File: src/rtl/sdram_arb_pkg.sv
// Shared definitions for the SDRAM port arbiter: grant encoding, FSM states
// and the fixed-priority winner selection used in IDLE.
package sdram_arb_pkg;

    // Grant encoding: which requester owns the outstanding command.
    localparam logic [1:0] GNT_NONE = 2'd0;
    localparam logic [1:0] GNT_A    = 2'd1;
    localparam logic [1:0] GNT_B    = 2'd2;
    localparam logic [1:0] GNT_REF  = 2'd3;

    // Arbiter FSM states.
    typedef enum logic [1:0] {
        ST_IDLE  = 2'd0,
        ST_ISSUE = 2'd1,
        ST_WAIT  = 2'd2
    } arb_state_t;

    // Priority: urgent refresh, forced B (fairness), A, B, pending refresh.
    function automatic logic [1:0] pick_winner(
        input logic ref_urgent,
        input logic force_b,
        input logic a_req,
        input logic b_req,
        input logic ref_due
    );
        logic [1:0] win;
        win = GNT_NONE;
        if (ref_urgent)            win = GNT_REF;
        else if (force_b && b_req) win = GNT_B;
        else if (a_req)            win = GNT_A;
        else if (b_req)            win = GNT_B;
        else if (ref_due)          win = GNT_REF;
        return win;
    endfunction

endpackage

File: src/rtl/sdram_refresh_timer.sv
// Refresh interval counter plus saturating count of refreshes owed to the
// SDRAM. ref_due when any refresh is owed, ref_urgent when REF_MAX are owed.
module sdram_refresh_timer #(
    parameter int REFRESH_INT = 780,
    parameter int REF_MAX     = 4
) (
    input  logic clk,
    input  logic reset_n,
    input  logic ref_done,
    output logic ref_due,
    output logic ref_urgent
);
    import sdram_arb_pkg::*;

    localparam int CNT_W  = $clog2(REFRESH_INT);
    localparam int PEND_W = $clog2(REF_MAX + 1);

    logic [CNT_W-1:0]  interval_cnt;
    logic [PEND_W-1:0] ref_pending;
    logic              wrap;

    assign wrap       = (interval_cnt == CNT_W'(REFRESH_INT - 1));
    assign ref_due    = (ref_pending != '0);
    assign ref_urgent = (ref_pending == PEND_W'(REF_MAX));

    // Interval counter and owed-refresh bookkeeping; wrap plus completion cancel out.
    // NOTE: sequential state uses non-blocking assignments so every register
    // samples pre-edge values regardless of statement order.
    always_ff @(posedge clk) begin
        if (!reset_n) begin
            interval_cnt <= '0;
            ref_pending  <= '0;
        end else begin
            interval_cnt <= wrap ? '0 : interval_cnt + 1'b1;
            if (wrap && !ref_done) begin
                if (!ref_urgent)
                    ref_pending <= ref_pending + 1'b1;
            end else if (ref_done && !wrap) begin
                if (ref_due)
                    ref_pending <= ref_pending - 1'b1;
            end
        end
    end

endmodule

File: src/rtl/sdram_port_arbiter.sv
// Shares the SDRAM controller command port between port A (cartridge ROM
// reads, latency-critical), port B (REU DMA) and the refresh scheduler.
// One command outstanding at a time; all outputs are registered.
// Optional: define SDRAM_ARB_FAIR_EN to force a B grant after FAIR_LIMIT
// consecutive A grants while B waits; otherwise strict priority.
module sdram_port_arbiter #(
    parameter int ADDR_W      = 25,
    parameter int REFRESH_INT = 780,
    parameter int REF_MAX     = 4
`ifdef SDRAM_ARB_FAIR_EN
    ,
    parameter int FAIR_LIMIT  = 8
`endif
) (
    input  logic              clk,
    input  logic              reset_n,
    input  logic              a_req,
    input  logic              a_we,
    input  logic [ADDR_W-1:0] a_addr,
    input  logic [7:0]        a_wdata,
    output logic              a_ack,
    output logic              a_rvalid,
    output logic [7:0]        a_rdata,
    input  logic              b_req,
    input  logic              b_we,
    input  logic [ADDR_W-1:0] b_addr,
    input  logic [7:0]        b_wdata,
    output logic              b_ack,
    output logic              b_rvalid,
    output logic [7:0]        b_rdata,
    output logic              mem_req,
    output logic              mem_refresh,
    output logic              mem_we,
    output logic [ADDR_W-1:0] mem_addr,
    output logic [7:0]        mem_wdata,
    input  logic              mem_ack,
    input  logic              mem_done,
    input  logic [7:0]        mem_rdata
);
    import sdram_arb_pkg::*;

    arb_state_t state, state_next;
    logic [1:0] gnt;
    logic [1:0] win;
    logic       finish;
    logic       ref_done;
    logic       ref_due;
    logic       ref_urgent;
    logic       force_b;

    sdram_refresh_timer #(
        .REFRESH_INT (REFRESH_INT),
        .REF_MAX     (REF_MAX)
    ) u_timer (
        .clk        (clk),
        .reset_n    (reset_n),
        .ref_done   (ref_done),
        .ref_due    (ref_due),
        .ref_urgent (ref_urgent)
    );

    // The command completes on mem_done in WAIT, or in ISSUE when ack and done coincide.
    assign finish   = mem_done && ((state == ST_WAIT) || (state == ST_ISSUE && mem_ack));
    assign ref_done = finish && (gnt == GNT_REF);

`ifdef SDRAM_ARB_FAIR_EN
    localparam int FAIR_W = $clog2(FAIR_LIMIT + 1);
    logic [FAIR_W-1:0] fair_cnt;

    assign force_b = (fair_cnt == FAIR_W'(FAIR_LIMIT));

    // Count consecutive A grants made while B waits; any B grant or idle B clears it.
    always_ff @(posedge clk) begin
        if (!reset_n)
            fair_cnt <= '0;
        else if (!b_req || win == GNT_B)
            fair_cnt <= '0;
        else if (win == GNT_A)
            fair_cnt <= fair_cnt + 1'b1;
    end
`else
    assign force_b = 1'b0;
`endif

    // FSM state register.
    always_ff @(posedge clk) begin
        if (!reset_n)
            state <= ST_IDLE;
        else
            state <= state_next;
    end

    // Next-state and arbitration decision.
    // NOTE: every variable gets a default first so no path leaves it
    // unassigned, which would otherwise infer a latch.
    always_comb begin
        state_next = state;
        win        = GNT_NONE;
        unique case (state)
            ST_IDLE: begin
                win = pick_winner(ref_urgent, force_b, a_req, b_req, ref_due);
                if (win != GNT_NONE)
                    state_next = ST_ISSUE;
            end
            ST_ISSUE: begin
                if (mem_ack)
                    state_next = mem_done ? ST_IDLE : ST_WAIT;
            end
            ST_WAIT: begin
                if (mem_done)
                    state_next = ST_IDLE;
            end
            default: state_next = ST_IDLE;
        endcase
    end

    // Command latch, ack/rvalid pulses and read data return.
    always_ff @(posedge clk) begin
        if (!reset_n) begin
            gnt         <= GNT_NONE;
            mem_req     <= 1'b0;
            mem_refresh <= 1'b0;
            mem_we      <= 1'b0;
            mem_addr    <= '0;
            mem_wdata   <= '0;
            a_ack       <= 1'b0;
            b_ack       <= 1'b0;
            a_rvalid    <= 1'b0;
            b_rvalid    <= 1'b0;
            a_rdata     <= '0;
            b_rdata     <= '0;
        end else begin
            a_ack    <= 1'b0;
            b_ack    <= 1'b0;
            a_rvalid <= 1'b0;
            b_rvalid <= 1'b0;

            if (win != GNT_NONE) begin
                gnt         <= win;
                mem_req     <= 1'b1;
                mem_refresh <= (win == GNT_REF);
                unique case (win)
                    GNT_A: begin
                        mem_we    <= a_we;
                        mem_addr  <= a_addr;
                        mem_wdata <= a_wdata;
                    end
                    GNT_B: begin
                        mem_we    <= b_we;
                        mem_addr  <= b_addr;
                        mem_wdata <= b_wdata;
                    end
                    default: begin
                        mem_we    <= 1'b0;
                        mem_addr  <= '0;
                        mem_wdata <= '0;
                    end
                endcase
            end

            if (state == ST_ISSUE && mem_ack) begin
                mem_req <= 1'b0;
                a_ack   <= (gnt == GNT_A);
                b_ack   <= (gnt == GNT_B);
            end

            if (finish && !mem_we) begin
                if (gnt == GNT_A) begin
                    a_rdata  <= mem_rdata;
                    a_rvalid <= 1'b1;
                end
                if (gnt == GNT_B) begin
                    b_rdata  <= mem_rdata;
                    b_rvalid <= 1'b1;
                end
            end
        end
    end

endmodule

File: config.mk
export PLATFORM = ihp-sg13g2
export DESIGN_NAME = sdram_port_arbiter
export DESIGN_NICKNAME = d
export VERILOG_FILES = /design/src/rtl/sdram_arb_pkg.sv /design/src/rtl/sdram_refresh_timer.sv /design/src/rtl/sdram_port_arbiter.sv
export SDC_FILE = /design/constraint.sdc
export NUM_CORES = 1
export LEC_CHECK = 0
export BUFFER_PORTS_ARGS = -buffer_cell sg13g2_buf_4
export CORE_UTILIZATION = 40
export DETAILED_ROUTE_END_ITERATION = 7
export PLACE_DENSITY = 0.73
export SETUP_SLACK_MARGIN = 0.5
export SLEW_MARGIN = 20
export SYNTH_ARGS = -nofsm -noshare
export SYNTH_HDL_FRONTEND = slang
export SYNTH_SLANG_ARGS = --single-unit
File: constraint.sdc
create_clock -name clk -period 1.1 [get_ports clk]
set_input_delay 0.055 -clock clk [delete_from_list [all_inputs] [get_ports clk]]
set_output_delay 0.055 -clock clk [all_outputs]
set_load 0.01 [all_outputs]
File: ihp-sg13g2_excerpts/config.mk
# Excerpt of ihp-sg13g2/config.mk
# A value set with ?= is a default, which the design's own settings replace.
export DONT_USE_CELLS += \
sg13g2_lgcp_1 \
sg13g2_sighold \
sg13g2_slgcp_1 \
sg13g2_dfrbp_2
export MIN_ROUTING_LAYER    ?= Metal2
export MAX_ROUTING_LAYER    ?= Metal5
File: ihp-sg13g2_excerpts/tech.lef
# Excerpt of ihp-sg13g2/lef/sg13g2_tech.lef
LAYER Metal2
  TYPE ROUTING ;
  DIRECTION VERTICAL ;
  PITCH 0.48 ;
  WIDTH 0.20 ;
END Metal2
LAYER Metal3
  TYPE ROUTING ;
  DIRECTION HORIZONTAL ;
  PITCH 0.42 ;
  WIDTH 0.20 ;
END Metal3
LAYER Metal4
  TYPE ROUTING ;
  DIRECTION VERTICAL ;
  PITCH 0.48 ;
  WIDTH 0.20 ;
END Metal4
LAYER Metal5
  TYPE ROUTING ;
  DIRECTION HORIZONTAL ;
  PITCH 0.42 ;
  WIDTH 0.20 ;
END Metal5
# Excerpt of ihp-sg13g2/lef/sg13g2_stdcell.lef
SITE CoreSite
  CLASS CORE ;
  SIZE 0.48 BY 3.78 ;
END CoreSite
File: ihp-sg13g2_excerpts/setRC.tcl
# Excerpt of ihp-sg13g2/setRC.tcl
# Resistance in kohm and capacitance in pF, per um of wire. Final timing uses extracted values instead.
set_layer_rc -layer Metal2 -resistance 2.53519E-03 -capacitance 1.69121E-04
set_layer_rc -layer Metal3 -resistance 1.54329E-03 -capacitance 1.82832E-04
set_layer_rc -layer Metal4 -resistance 6.31424E-04 -capacitance 1.66454E-04
set_layer_rc -layer Metal5 -resistance 6.84051E-04 -capacitance 8.57431E-05
set_wire_rc -signal -resistance 2.07259E-03 -capacitance 1.73072E-04
set_wire_rc -clock -resistance 2.48603E-03 -capacitance 1.44812E-04
File: ihp-sg13g2_excerpts/cells.lib
/* Parts of the Liberty data used for synthesis and timing (excerpt, values as in the source).
   Cells: for some kinds of gate, the type with the most instances after synthesis (run 1). Some
   cells of the worst setup path after layout (run 1) are included. Delay tables are given for some
   arcs of that path, cut to the rows and columns near its slews and loads. Other cells, attributes
   and tables are omitted. */
/* ihp-sg13g2/lib/sg13g2_stdcell_typ_1p20V_25C.lib */
library (sg13g2_stdcell_typ_1p20V_25C) {
  delay_model : table_lookup;
  capacitive_load_unit (1,pf);
  leakage_power_unit : "1pW";
  time_unit : "1ns";
  voltage_unit : "1V";
  nom_temperature : 25;
  nom_voltage : 1.2;
  operating_conditions (sg13g2_stdcell_typ_1p20V_25C) {
    process : 1;
    temperature : 25;
    voltage : 1.2;
  }
  lu_table_template (TIMING_DELAY_7x7ds1) {
    variable_1 : input_net_transition;
    variable_2 : total_output_net_capacitance;
  }
  cell (sg13g2_a21oi_1) {
    area : 9.072;
    cell_leakage_power : 114.477;
    pin (Y) {
      direction : "output";
      function : "!((A1*A2)+B1)";
      timing () {
        related_pin : "A2";
        timing_sense : negative_unate;
        timing_type : combinational;
        cell_rise (TIMING_DELAY_7x7ds1) {
          index_1 ("0.0186, 0.0966, 0.174");
          index_2 ("0.001, 0.0234, 0.039");
          values ( \
            "0.0549455, 0.186451, 0.276798", \
            "0.0831245, 0.219637, 0.310125", \
            "0.100136, 0.247476, 0.338835" \
          );
        }
      }
    }
    pin (A1) {
      direction : "input";
      capacitance : 0.00301392;
    }
    pin (A2) {
      direction : "input";
      capacitance : 0.00304949;
    }
    pin (B1) {
      direction : "input";
      capacitance : 0.00287829;
    }
  }
  cell (sg13g2_buf_1) {
    area : 7.2576;
    pin (X) {
      direction : "output";
      function : "A";
      timing () {
        related_pin : "A";
        timing_sense : positive_unate;
        timing_type : combinational;
        cell_fall (TIMING_DELAY_7x7ds1) {
          index_1 ("0.0186, 0.0966, 0.174");
          index_2 ("0.001, 0.0234");
          values ( \
            "0.0526983, 0.107891", \
            "0.0854813, 0.142136", \
            "0.105421, 0.163464" \
          );
        }
      }
    }
    pin (A) {
      direction : "input";
      capacitance : 0.00226339;
    }
  }
  cell (sg13g2_dfrbpq_1) {
    area : 48.9888;
    cell_leakage_power : 510.516;
    pin (Q) {
      direction : "output";
      function : "IQ";
    }
    pin (CLK) {
      direction : "input";
      capacitance : 0.00276968;
    }
    pin (D) {
      direction : "input";
      capacitance : 0.00141962;
    }
    pin (RESET_B) {
      direction : "input";
      capacitance : 0.00508666;
    }
    ff (IQ,IQN) {
      clear : "RESET_B'";
      clocked_on : "CLK";
      next_state : "D";
    }
  }
  cell (sg13g2_dfrbpq_2) {
    area : 50.8032;
    pin (Q) {
      direction : "output";
      function : "IQ";
      timing () {
        related_pin : "CLK";
        timing_sense : non_unate;
        timing_type : rising_edge;
        cell_rise (TIMING_DELAY_7x7ds1) {
          index_1 ("0.0186, 0.0966");
          index_2 ("0.001, 0.0468, 0.078");
          values ( \
            "0.167479, 0.239245, 0.282804", \
            "0.205028, 0.276785, 0.320311" \
          );
        }
      }
    }
    pin (CLK) {
      direction : "input";
      capacitance : 0.00277906;
    }
    pin (D) {
      direction : "input";
      capacitance : 0.00142328;
    }
    pin (RESET_B) {
      direction : "input";
      capacitance : 0.00513072;
    }
    ff (IQ,IQN) {
      clear : "RESET_B'";
      clocked_on : "CLK";
      next_state : "D";
    }
  }
  cell (sg13g2_nand2_1) {
    area : 7.2576;
    cell_leakage_power : 81.2456;
    pin (Y) {
      direction : "output";
      function : "!(A*B)";
    }
    pin (A) {
      direction : "input";
      capacitance : 0.00288593;
    }
    pin (B) {
      direction : "input";
      capacitance : 0.00297812;
    }
  }
  cell (sg13g2_nand2_2) {
    area : 10.8864;
    pin (Y) {
      direction : "output";
      function : "!(A*B)";
      timing () {
        related_pin : "A";
        timing_sense : negative_unate;
        timing_type : combinational;
        cell_fall (TIMING_DELAY_7x7ds1) {
          index_1 ("0.0186, 0.0966, 0.174");
          index_2 ("0.001, 0.0468");
          values ( \
            "0.027759, 0.128487", \
            "0.0486642, 0.169885", \
            "0.0604594, 0.205843" \
          );
        }
      }
    }
    pin (A) {
      direction : "input";
      capacitance : 0.00559162;
    }
    pin (B) {
      direction : "input";
      capacitance : 0.00571313;
    }
  }
  cell (sg13g2_nor2_1) {
    area : 7.2576;
    cell_leakage_power : 82.9235;
    pin (Y) {
      direction : "output";
      function : "!(A+B)";
    }
    pin (A) {
      direction : "input";
      capacitance : 0.00304068;
    }
    pin (B) {
      direction : "input";
      capacitance : 0.00291906;
    }
  }
  cell (sg13g2_nor3_2) {
    area : 16.3296;
    pin (Y) {
      direction : "output";
      function : "!(A+B+C)";
      timing () {
        related_pin : "C";
        timing_sense : negative_unate;
        timing_type : combinational;
        cell_rise (TIMING_DELAY_7x7ds1) {
          index_1 ("0.0186, 0.0966, 0.174");
          index_2 ("0.001, 0.0468, 0.078");
          values ( \
            "0.0462979, 0.253526, 0.390759", \
            "0.0695274, 0.282839, 0.420789", \
            "0.0837911, 0.313448, 0.451341" \
          );
        }
      }
    }
    pin (A) {
      direction : "input";
      capacitance : 0.00575969;
    }
    pin (B) {
      direction : "input";
      capacitance : 0.0057518;
    }
    pin (C) {
      direction : "input";
      capacitance : 0.00557185;
    }
  }
}
== Word-level counts from Yosys, hierarchy flattened ==
Cells that the tools add are included.
Storage, ports and cells
  bits in registers: 73
  bits of input ports: 82
  word-level logic and storage cells: 77
Operators by class
  add/sub/neg operators: 3
  equality and inequality tests: 14
  muxes and demuxes: 20
  bitwise logic cells: 1
  reductions and logical operators: 24
Operators with widths (number)
  $pmux W25 S2: 1
  $mux W2: 10
  $pmux W8 S2: 1
  $mux W3: 4
  $add A10 B1 Y10 const B: 1
  $eq A10 B10 Y1 const B: 1
  $eq A2 B2 Y1 const B: 5
  $ne A2 B2 Y1 const B: 4
  $reduce_and A2 Y1: 4
  $reduce_bool A2 Y1: 4
  $eq A2 B1 Y1 const B: 3
  $logic_and A1 B1 Y1: 6
  $pmux W2 S3: 1
  $reduce_and A3 Y1: 2
  $reduce_or A2 Y1: 2
  $add A3 B1 Y3 const B: 1
  $eq A3 B3 Y1 const B: 1
  $logic_not A1 Y1: 3
  $reduce_bool A3 Y1: 1
  $sub A3 B1 Y3 const B: 1
  $logic_not A2 Y1: 1
  $mux W1: 2
  $pmux W1 S2: 1
  $logic_or A1 B1 Y1: 1
  $not A1 Y1: 1

== Depth between registers and ports, before layout ==
Gate-level depths: netlist (run 1).
  depth after elaboration: 9
  gate-level depth with buffers: 7
  gate-level depth less buffers: 5

== By module ==
From an unflattened synthesis (run 1), not the netlist that was laid out.
Unflattened totals
  cells, all modules: 347
  area total of the unflattened synthesis: 6545.0 um^2
Modules (own cells, without submodules)
  sdram_port_arbiter: instances 1, cells each 273, area each 5293.1 um^2, sequential area each 2939.3 um^2
  sdram_refresh_timer: instances 1, cells each 74, area each 1251.9 um^2, sequential area each 636.9 um^2

== Worst setup path after synthesis (run 1) ==
OpenSTA, ideal clock, no wires.
  path type: reg2reg
  start: register u_timer.interval_cnt[0]
  end: register u_timer.ref_pending[1]
  setup time: 0.127 ns
  data arrival time: 0.970 ns
  required time: 0.973 ns
  setup slack: 0.003 ns
  stages on the path, launching flop included: 6
  path buffers: 0
  clock period less this slack: 1.097 ns
  path through: dfrbpq_1 -> and3_1 -> nand4_1 -> and3_1 -> or4_1 -> o21ai_1
Between the ends
  longest elaborated chain between the ends: 5
  elaborated cells on any way between the ends: 9
Ends and longest elaborated chain
  start: declaration: RTL line sdram_refresh_timer.sv:18  | logic [CNT_W-1:0] interval_cnt;
  start signal: assignment: RTL line sdram_refresh_timer.sv:34  | interval_cnt <= wrap ? '0 : interval_cnt + 1'b1;
  $eq A10 B10 Y1 (*): RTL line sdram_refresh_timer.sv:22  | assign wrap = (interval_cnt == CNT_W'(REFRESH_INT - 1));
  $logic_not A1 Y1: RTL line sdram_refresh_timer.sv:38  | end else if (ref_done && !wrap) begin
  $logic_and A1 B1 Y1: RTL line sdram_refresh_timer.sv:38
  $reduce_bool A2 Y1 (no line)
  $reduce_and A3 Y1 (no line)
  end signal: assignment: RTL line sdram_refresh_timer.sv:37  | ref_pending <= ref_pending + 1'b1;
  end signal: assignment: RTL line sdram_refresh_timer.sv:40  | ref_pending <= ref_pending - 1'b1;
  end: declaration: RTL line sdram_refresh_timer.sv:19  | logic [PEND_W-1:0] ref_pending;
Mark *: on every way between the ends. The rest lies on a longest branch, timed or not.
A chain may end at the register's enable or synchronous reset.

== Worst setup path in the final report (run 1) ==
  start: register state[0]
  end: register a_rdata[2]
Between the ends
  longest elaborated chain between the ends: 6
  elaborated cells on any way between the ends: 7
Ends and longest elaborated chain
  start: declaration: RTL line sdram_port_arbiter.sv:42  | arb_state_t state, state_next;
  start signal: assignment: RTL line sdram_port_arbiter.sv:90  | state <= state_next;
  $eq A2 B1 Y1: RTL line sdram_port_arbiter.sv:63  | assign finish = mem_done && ((state == ST_WAIT) || (state == ST_ISSUE && mem_ack));
  $logic_and A1 B1 Y1: RTL line sdram_port_arbiter.sv:63
  $logic_or A1 B1 Y1 (*): RTL line sdram_port_arbiter.sv:63
  $logic_and A1 B1 Y1 (*): RTL line sdram_port_arbiter.sv:63
  $logic_and A1 B1 Y1 (*): RTL line sdram_port_arbiter.sv:167  | if (finish && !mem_we) begin
  $reduce_and A2 Y1 (no line) (*)
  end signal: assignment: RTL line sdram_port_arbiter.sv:169  | a_rdata <= mem_rdata;
  end: declaration: RTL line sdram_port_arbiter.sv:23  | output logic [7:0] a_rdata,
Marks and branches as above.

== The excerpt's cells in the synthesized netlist (run 1) ==
Cells by type
  dfrbpq_1: number 73, total area 3576.2 um^2
  nand2_1: number 54, total area 391.9 um^2
  a21oi_1: number 49, total area 444.5 um^2
  nor2_1: number 17, total area 123.4 um^2
  buf_1: number 11, total area 79.8 um^2
  nor3_2: number 2, total area 32.7 um^2
  types not in the excerpt (22): number 130, total area 1421.2 um^2
  all cells: number 336, total area 6069.7 um^2

== Slew, load and delay along the final worst setup path (run 1) ==
Loads are pin plus wire capacitance. Wire resistance can move a delay away from a plain table lookup.
Launch
  path type: reg2reg
  clock arrival at the launching flip-flop: 0.3349 ns
Arcs
  dfrbpq_2: timing arc CLK->Q, edges rise->rise, input wire delay 0.0000 ns, input slew 0.0382 ns, fanout 5, output load 0.0296 pF, cell delay 0.2213 ns, arrival at the output 0.5562 ns
  nand3b_1: timing arc B->Y, edges rise->fall, input wire delay 0.0009 ns, input slew 0.0712 ns, fanout 2, output load 0.0151 pF, cell delay 0.1622 ns, arrival at the output 0.7193 ns
  a21o_1: timing arc A1->X, edges fall->fall, input wire delay 0.0003 ns, input slew 0.1483 ns, fanout 2, output load 0.0110 pF, cell delay 0.1645 ns, arrival at the output 0.8841 ns
  buf_1: timing arc A->X, edges fall->fall, input wire delay 0.0001 ns, input slew 0.0503 ns, fanout 1, output load 0.0085 pF, cell delay 0.0847 ns, arrival at the output 0.9689 ns
  nor3_2: timing arc C->Y, edges fall->rise, input wire delay 0.0001 ns, input slew 0.0360 ns, fanout 3, output load 0.0229 pF, cell delay 0.1510 ns, arrival at the output 1.1200 ns
  buf_4: timing arc A->X, edges rise->rise, input wire delay 0.0003 ns, input slew 0.1798 ns, fanout 5, output load 0.0343 pF, cell delay 0.1720 ns, arrival at the output 1.2923 ns
  nand2_2: timing arc A->Y, edges rise->fall, input wire delay 0.0002 ns, input slew 0.0550 ns, fanout 1, output load 0.0125 pF, cell delay 0.0651 ns, arrival at the output 1.3576 ns
  a21oi_1: timing arc A2->Y, edges fall->rise, input wire delay 0.0002 ns, input slew 0.0530 ns, fanout 1, output load 0.0124 pF, cell delay 0.1356 ns, arrival at the output 1.4935 ns
End of the path
  data arrival time: 1.4937 ns
  required time: 1.2894 ns
  setup slack: -0.2043 ns

==> run metrics, run 1 <==
grt total ovfl=0; synthesized instance count=336; clk slew on worst S/H paths=0.04 ns; startpoint types=flop; post-route ant nets=0; CP Data Arrival Time=1.49 ns; Slew @ Worst Pin=0.238 ns; Max IR drop VDD=23,100 uV; dpl cell area=8900 sq um; Yosys warnings=1; post-synthesis mux area share=2.99%; Hold Crit Class=in2reg; failing checks=max-fanout violations, negative setup slack; final hold vios=0; post-synthesis cell area=6070 sq um; Clock Latency Late Sink=0.34 ns; status=finished, violations left; core area=14,900 sq um; CP Max Fanout=5; Seq/Total Area, Yosys=58.9%; mean routed wirelength per cell=38.1 um; # setup viols final=53; flop2flop setup slack=-0.20 ns; Max clock buf depth=2; initial antenna violation count=0; DR DRC count=0; I/O pin count=138; largest family of logic cells by synthesized area=simple AND/OR/NAND/NOR gates; starting density of the core=40.8%; largest net degree at the start of global routing=17; Vias/cell=6.29; Max transition margin=90.5%; Synth cell types=28; DP HPWL=11.8 mm; Placer Congestion=0.492; nets=854; Die Width=158 um; top cells by area, synth=dfrbpq_1, a21oi_1, nand2_1, a22oi_1, mux2_1; Die ar.=25,000 sq um; setup TNS=-3.96 ns; n_taps=0; most used flip-flop cell after synthesis=dfrbpq_1; P_leak=324 nW; Tot Pwr=7.31 mW; Peak Freq=767 MHz; Die H=158 um; post-layout worst setup margin=-0.204 ns; antenna cells=0; vias in the first global route=4,250; fin crit period=1.30 ns; Fillers=334; Synth top area share=58.9%; max-fanout violation count=1; period utilization=119%; cell area power density=573 nW/um^2; Synth area leader=dfrbpq_1; CTS tree=built; simple-gate share of the synthesized area=17.1%; vias=4,935; fin util=85.8%; DR WL Metal4=4.14 mm; Worst Skew=0.00681 ns; WP data required=1.29 ns; maxcap violations=0; Max Slew Vio Count=0; # H-tree levels=4; RSZ-0062 raised after global routing=true; #FFs+latches synth=73; Clock Sinks=73; critical path class=reg2reg; DR WL Metal3=11.5 mm; cell area after layout=12,800 sq um; Pre-Repair DR Iteration Count=5; Critical Path End Type=flop; final WL=29.9 mm; initial DRC count=498; first-pass GRT wire length=33.9 mm; FP Rows=32; CTS root buffer=buf_4; post-synthesis compound-gate area fraction=15.0%; layout cell share with drive strength beyond 1=45.6%; port bufs=137; Metal2 wire length=14.2 mm; area grow syn2layout=110%; Post-Syn Area per Cell=18.1 sq um; total track usage=12.5%; CTS buffer count=17; post-synthesis xor/xnor area fraction=2.63%
-- repair_timing --
action | in CTS | in global routing
hold endpoints to repair | 55 | 0
endpoints found under the setup margin | 127 | 128
hold buffers | 80 | 0
pin swaps | 45 | 53
resized for setup | 163 | 81
setup buffers | 64 | 41
-- per-layer routing --
layer	share of wire (%)	GRT usage, %	vias up
Metal5	0.16	0	-
Metal4	14	1.59	10
Metal3	39	16.1	477
Metal2	47	34.8	2405
Metal1	-	-	2043
-- Yosys cell counts (2+ instances only) --
cell type  instances
dfrbpq_1          73
nand2_1           54
a21oi_1           49
a22oi_1           34
nor2_1            17
and2_1            12
buf_1             11
nand2b_1          11
mux2_1            10
o21ai_1            9
buf_2              8
inv_1              6
xor2_1             6
nor2b_1            5
xnor2_1            5
nand3_1            4
nor3_1             4
or3_1              4
and3_1             2
and4_1             2
nand4_1            2
nor3_2             2
-- path summary, 6_finish.rpt --
kind                                                 to               startpoint  cells past startpoint
worst min register to register  a_rdata[5]$_SDFFE_PN0P_  a_rdata[5]$_SDFFE_PN0P_                      2
worst min-delay path                gnt[1]$_SDFFE_PN0P_                    b_req                      4
worst max register to register  a_rdata[2]$_SDFFE_PN0P_    state[0]$_SDFFE_PN0P_                      7
worst max-delay path            a_rdata[2]$_SDFFE_PN0P_    state[0]$_SDFFE_PN0P_                      7
-- cell usage in the layout (no fill, tap or decap), types with 12 or more instances in the layout --
master	synthesis	layout
buf_2	8	28
buf_4	1	85
inv_1	6	12
buf_1	11	106
dfrbpq_2	0	66
nand2_1	54	17
a22oi_1	34	34
a21oi_2	0	30
tiehi	1	73
nand2_2	0	37
buf_8	0	87
a21oi_1	49	19
dlygate4sd3_1	0	80
-- logic make-up after synthesis --
kind of cell	after synthesis
other	1
AO/OA/AOI/OAI	93
flip-flops	73
XOR/XNOR	11
buffers and inverters	26
multiplexers	10
AND/OR/NAND/NOR	122
-- power breakdown --
| group | switching, mW | internal (mW) | total (mW) |
|---|---|---|---|
| Clock | 0.935 | 1.20 | 2.13 |
| Combinational | 0.552 | 0.765 | 1.32 |
| Sequential | 0.0850 | 3.77 | 3.86 |
-- through the flow --
step	worst slack, ns	instances	hold WS [ns]
CTS	0.00848	744	0.0334
detailed placement	-0.0602	568	0.228
floorplan	0.0701	408	0.158
finish	-0.204	785	0.0313
global placement	0.0270	568	0.226
global route	-0.265	785	0.0413
-- area by class of cell --
| class | instances | area, sq um | share of cell area, % |
|---|---|---|---|
| clock buffer | 25 | 450 | 3.53 |
| clock inverter | 7 | 38.1 | 0.299 |
| inverter | 6 | 34.5 | 0.270 |
| multi-input combinational | 236 | 2660 | 20.9 |
| sequential | 73 | 3700 | 29.0 |
| tie | 73 | 530 | 4.15 |
| timing repair buffer | 365 | 5350 | 41.9 |
-- flip-flops by register name, indices dropped and copies added, names as in the netlist --
register / cells
mem_addr: 25
state: 2
b_ack: 1
a_ack: 1
gnt: 2
mem_wdata: 8
mem_refresh: 1
b_rvalid: 1
a_rvalid: 1
mem_we: 1
mem_req: 1
b_rdata: 8
u_timer.ref_pending: 3
u_timer.interval_cnt: 10
a_rdata: 8
-- critical path, stage by stage (launching register included) --
cell      delay [ns]
dfrbpq_2        0.22
nand3b_1        0.16
a21o_1          0.16
buf_1           0.08
nor3_2          0.15
buf_4           0.17
nand2_2         0.07
a21oi_1         0.14
Power figures use the tool's default switching activity.
==> run 2: changes to the inputs <==
- MAX_ROUTING_LAYER: unset -> Metal4
==> run metrics, run 2 (synthesized netlist as in run 1, its figures left out) <==
status=finished, violations left; failing checks=max-fanout violations, negative setup slack; # H-tree levels=4 (unchanged); first-pass GRT wire length=33.9 mm (about the same); initial DRC count=577 (+16%); CP Data Arrival Time=1.43 ns (-0.06 ns); nets=850 (-0.47%); DP Worst Slack=-0.0602 ns (unchanged); RR Endpoint=a_rdata[1]$_SDFFE_PN0P_; initial antenna violation count=0 (unchanged); Die H=158 um (unchanged); Clock Latency Late Sink=0.34 ns (about the same); Max clock buf depth=2 (unchanged); clk slew on worst S/H paths=0.04 ns (about the same); Worst Setup SP=state[0]$_SDFFE_PN0P_; Pre-Repair DR Iteration Count=5 (unchanged); area grow syn2layout=110%; grt Metal2 use=34.7% (-0.055 points); Placer Congestion=0.609 (+24%); Vias/cell=6.38 (+1.4%); gr busiest metal=Metal2; cell area power density=575 nW/um^2 (+0.28%); Critical Path End Type=flop; CTS buffer count=17 (unchanged); P_sw=1.57 mW (about the same); antenna cells=0 (unchanged); vias in the first global route=4,302 (+1.2%); CP Max Fanout=6 (+1); Worst Skew=0.00724 ns (+0.000426 ns); post-placement cell count=568 (unchanged); FP Rows=32 (unchanged); startpoint types=flop; Max IR drop VDD=11,400 uV (-51%); DP HPWL=11.8 mm (unchanged); Sequential Power Share=52.6% (-0.2 points); Metal4 track demand over resource=1.72% (+0.13 points); critical path class=reg2reg; Peak Freq=806 MHz (+5.1%); biggest regs=mem_addr: 25 flops, u_timer.interval_cnt: 10 flops; RR Startpoint=state[0]$_SDFFE_PN0P_; fin util=85.9% (+0.098 points); Setup crit end=a_rdata[1]$_SDFFE_PN0P_; mean routed wirelength per cell=39.0 um (+2.3%); Clock Sinks=73 (unchanged); final hold vios=0 (unchanged); Top reg by flops=mem_addr; RSZ-0062 raised after global routing=true; setup TNS=-3.94 ns (+0.0184 ns); Max Slew Vio Count=0 (unchanged); # setup viols final=55 (+3.8%); largest net degree at the start of global routing=17 (unchanged); dpl cell area=8900 sq um (unchanged); grt total ovfl=0 (unchanged); Reg2Reg Depth=7 (unchanged); Pint=5.76 mW (+0.49%); maxcap violations=0 (unchanged); Max transition margin=88.8% (-1.7 points); Fillers=333 (-0.30%); vias=4,980 (+0.91%); period utilization=113% (-5.7 points); post-layout worst setup margin=-0.141 ns (+0.0629 ns); I/O pin count=138 (unchanged); P_leak=325 nW (+0.55%); Metal3 global-route usage=16.1% (about the same); Hold Crit Class=in2reg; starting density of the core=40.8% (unchanged); Die Width=158 um (unchanged); Sw Share=21.4% (-0.075 points); flop2flop setup slack=-0.14 ns (+0.06 ns); fin crit period=1.24 ns (-0.0629 ns); clock power share=28.9% (-0.3 points); post-route ant nets=0 (unchanged); layout cell share with drive strength beyond 1=44.6% (-1.0 points); most common cell after layout, fill and taps aside=buf_1; Non-Filler Instances=781 (-0.51%); Slew @ Worst Pin=0.281 ns (+0.0429 ns); CTS root buffer=buf_4; WP data required=1.29 ns (about the same); DR DRC count=0 (unchanged); max reg flops=25 (unchanged); Comb power frac=18.5% (+0.5 points); port bufs=137 (unchanged); most frequent cells in the layout=buf_1, buf_8, buf_4; cell area after layout=12,800 sq um (+0.11%); max-fanout violation count=1 (unchanged); Die ar.=25,000 sq um (unchanged); core area=14,900 sq um (unchanged); total track usage=17.4% (+4.9 points); n_taps=0 (unchanged); final WL=30.4 mm (+1.8%); CTS tree=built
run 2: cell count changes in the layout (fill, tap and decap cells not counted), sizes merged:
cell / change
buf: -4
run 2: routing by layer:
metal   wire length, um  vias to the layer above
Metal1                -                     2038
Metal4             4210                        0
Metal3            11700                      480
Metal2            14500                     2462
Metal5                0                        -
run 2: worst min path at each step:
stage	start	end	slack, ns	depth (start not counted)
CTS	b_req	mem_refresh$_SDFFE_PN0P_	0.03	4
detailed placement	reset_n	a_rvalid$_SDFF_PN0_	0.23	2
finish	reset_n	b_rdata[5]$_SDFFE_PN0P_	0.06	3
floorplan	mem_rdata[0]	a_rdata[0]$_SDFFE_PN0P_	0.16	2
global route	reset_n	b_rdata[3]$_SDFFE_PN0P_	0.05	3
global placement	reset_n	mem_req$_SDFFE_PP0P_	0.23	2
run 2: worst max-delay path, cell delays in order, from the launching register on:
cell and delay (ns):
dfrbpq_2 0.21, nand3b_1 0.14, a21o_1 0.16, buf_1 0.08, nor3_2 0.14, buf_2 0.17
nand2_2 0.06, a21oi_1 0.13
run 2: layout make-up:
| class | count | area [sq um] | share of cell area [%] |
|---|---|---|---|
| clock buffer | 25 | 450 | 3.52 |
| clock inverter | 7 | 38.1 | 0.298 |
| inverter | 6 | 34.5 | 0.270 |
| multi-input combinational | 236 | 2620 | 20.5 |
| sequential | 73 | 3700 | 28.9 |
| tie | 73 | 530 | 4.15 |
| timing repair buffer | 361 | 5400 | 42.3 |
run 2: per-stage QoR:
| step | power, mW | hold WS (ns) |
|---|---|---|
| floorplan | 4.12 | 0.158 |
| global placement | 4.45 | 0.226 |
| detailed placement | 4.47 | 0.228 |
| CTS | 6.86 | 0.0334 |
| global route | 7.49 | 0.0465 |
| finish | 7.34 | 0.0634 |
run 2: power groups by stage:
stage               combinational (mW)  clock (mW)  sequential [mW]
floorplan                        0.282           0             3.84
global placement                 0.623           0             3.83
detailed placement               0.633           0             3.83
CTS                               1.04        1.98             3.84
global route                      1.41        2.22             3.86
finish                            1.36        2.12             3.86
run 2: what timing repair did:
item	4_1_cts	5_1_grt
resized for setup	163	74
setup endpoints to repair	127	128
endpoints found under the hold margin	55	0
setup buffers	64	37
pin swaps	45	49
hold buffers	80	0
==> run 3: changes to the inputs <==
- ABC_AREA: unset -> 1
- CTS_BUF_LIST: unset -> sg13g2_buf_4
- PLACE_DENSITY: 0.73 -> 0.66
==> run metrics, run 3 <==
failing checks=max-fanout violations, negative setup slack; most frequent cells in the layout=buf_1, buf_4, nand3_1, buf_8, tiehi; Hold Crit Class=in2reg; Max Slew Vio Count=0 (unchanged); #FFs+latches synth=73 (unchanged); Synth cell types=24 (-14%); post-route ant nets=0 (unchanged); max-fanout violation count=1 (unchanged); Die Width=165 um (+4.1%); cell area after layout=12,300 sq um (-3.7%); grt total ovfl=0 (unchanged); CTS root buffer=buf_4; Pre-Repair DR Iteration Count=4 (-1); period utilization=110% (-3.0 points); nets=896 (+5.4%); most common cell after layout, fill and taps aside=buf_1; startpoint types=flop; Vias/cell=4.90 (-23%); top cells by count, synth=nand3_1, dfrbpq_1, a21oi_1, nand2_1, and2_1; Yosys warnings=1 (unchanged); DP HPWL=12.7 mm (+8.0%); CTS tree=built; final hold vios=0 (unchanged); Max IR drop VDD=13,100 uV (+15%); Metal4 track demand over resource=0.101% (-1.6 points); Synth top area share=53.1% (-5.8 points); core area=16,100 sq um (+8.4%); Die H=165 um (+4.1%); maxcap violations=0 (unchanged); Clock Latency Late Sink=0.29 ns (-0.05 ns); status=finished, violations left; Tot Pwr=6.21 mW (-15%); worst hold margin=0.0205 ns (-0.0429 ns); most used flip-flop cell after synthesis=dfrbpq_1; initial DRC count=192 (-67%); Critical Path End Type=flop; antenna cells=0 (unchanged); post-placement cell count=677 (+19%); CP Max Fanout=8 (+2); largest net degree at the start of global routing=17 (unchanged); clk slew on worst S/H paths=0.05 ns (about the same); Peak Freq=828 MHz (+2.8%); post-synthesis cell area=6730 sq um (+11%); CP Data Arrival Time=1.37 ns (-0.06 ns); cell area power density=505 nW/um^2 (-12%); port bufs=137 (unchanged); n_taps=0 (unchanged); RSZ-0062 raised after global routing=true; critical path class=reg2reg; Post-Syn Area per Cell=15.7 sq um (-13%); initial antenna violation count=0 (unchanged); WP data required=1.26 ns (-0.03 ns); DR DRC count=0 (unchanged); Metal3 global-route usage=12.9% (-3.3 points); Max transition margin=90.9% (+2.1 points); Die ar.=27,100 sq um (+8.4%); max reg flops=25 (unchanged); Fillers=711 (+110%); Synth area leader=dfrbpq_1; starting density of the core=41.8% (+0.95 points); Slew @ Worst Pin=0.229 ns (-0.0523 ns); Max clock buf depth=2 (unchanged); fin crit period=1.21 ns (-0.0332 ns); area grow syn2layout=82.6%; Seq/Total Area, Yosys=53.1% (-5.8 points); P_leak=364 nW (+12%); Worst Skew=0.00962 ns (+0.00238 ns); vias in the first global route=4,178 (-2.9%); top cells by area, synth=dfrbpq_1, nand3_1, a21oi_1, nand2_1, and2_1; Placer Congestion=0.698 (+15%); FP Rows=33 (+3.1%); post-layout worst setup margin=-0.108 ns (+0.0332 ns); biggest regs=mem_addr: 25 flops, u_timer.interval_cnt: 10 flops; synthesized instance count=430 (+28%); Clock Sinks=73 (unchanged); gr busiest metal=Metal2; mean routed wirelength per cell=22.1 um (-43%); most common cell in the netlist=nand3_1; final WL=18.3 mm (-40%); CTS buffer count=17 (unchanged); I/O pin count=138 (unchanged); grt Metal2 use=24.2% (-11 points); vias=4,049 (-19%); first-pass GRT wire length=27.5 mm (-19%); Non-Filler Instances=827 (+5.9%); # H-tree levels=4 (unchanged); # setup viols final=53 (-3.6%); layout cell share with drive strength beyond 1=43.8% (-0.79 points); total track usage=12.4% (-5.0 points); Top reg by flops=mem_addr; dpl cell area=9680 sq um (+8.8%)
==> run 3: repair_timing <==
| item | in CTS | in global routing |
|---|---|---|
| endpoints found under the setup margin | 128 | 129 |
| resized for setup | 172 | 54 |
| pin swaps | 20 | 33 |
| endpoints found under the hold margin | 21 | 4 |
| setup buffers | 79 | 23 |
| hold buffers | 10 | 6 |
==> run 3: kinds of logic (layout without fill, tap and decap cells) <==
logic type	after synthesis	count (layout)	share of synthesized area, %
XOR/XNOR	1	1	0.216
AO/OA/AOI/OAI	79	79	10.8
buffers and inverters	61	386	8.19
other	1	73	0.108
AND/OR/NAND/NOR	215	215	27.5
flip-flops	73	73	53.1
==> run 3: worst paths after layout <==
| check | start | end | slack (ns) | cells after the start |
|---|---|---|---|---|
| worst max-delay path | u_timer.ref_pending[0]$_SDFFE_PN0P_ | mem_addr[1]$_SDFFE_PN0P_ | -0.11 | 10 |
| worst min-delay path | a_addr[23] | mem_addr[23]$_SDFFE_PN0P_ | 0.02 | 4 |
| worst max register to register | u_timer.ref_pending[0]$_SDFFE_PN0P_ | mem_addr[1]$_SDFFE_PN0P_ | -0.11 | 10 |
| worst min register to register | u_timer.interval_cnt[8]$_SDFF_PP0_ | u_timer.interval_cnt[8]$_SDFF_PP0_ | 0.32 | 2 |
==> run 3: worst max-delay path, cell delays in order, from the launching register on <==
cell      delay [ns]
dfrbpq_2        0.20
nor2_2          0.09
buf_2           0.10
nor2_2          0.04
nor3_2          0.11
buf_8           0.11
nand2_2         0.04
nand2_2         0.12
buf_8           0.12
nand2_1         0.06
a21oi_2         0.08
==> run 3: final cells by class <==
type / count / area [sq um] / share of cell area (%)
repair buffers: 322 / 4580 / 37.3
flip-flops and latches: 73 / 3690 / 30.0
multi-input cells: 295 / 2960 / 24.0
tie cells: 73 / 530 / 4.31
clock buffers: 17 / 247 / 2.01
inverters: 32 / 205 / 1.67
clock inverters: 15 / 81.6 / 0.664
==> run 3: per-layer routing <==
metal / vias up / routed length, um
Metal4: 0 / 429
Metal3: 78 / 7150
Metal1: 2190 / -
Metal5: - / 0
Metal2: 1781 / 10700
==> run 3: where the power goes <==
part           switching, mW  internal [mW]  total (mW)
sequential            0.0637           3.77        3.83
combinational          0.413          0.677        1.09
clock                  0.687          0.604        1.29
total                   1.16           5.05        6.21
==> run 3: per-stage QoR <==
stage	utilization [%]	setup WS, ns	setup TNS (ns)
floorplan	-	-0.0187	-0.0374
global placement	60.1	-0.0890	-1.89
detailed placement	60.1	-0.150	-3.18
CTS	72.8	-0.0519	-1.43
global route	76.3	-0.225	-8.91
finish	76.3	-0.108	-3.61
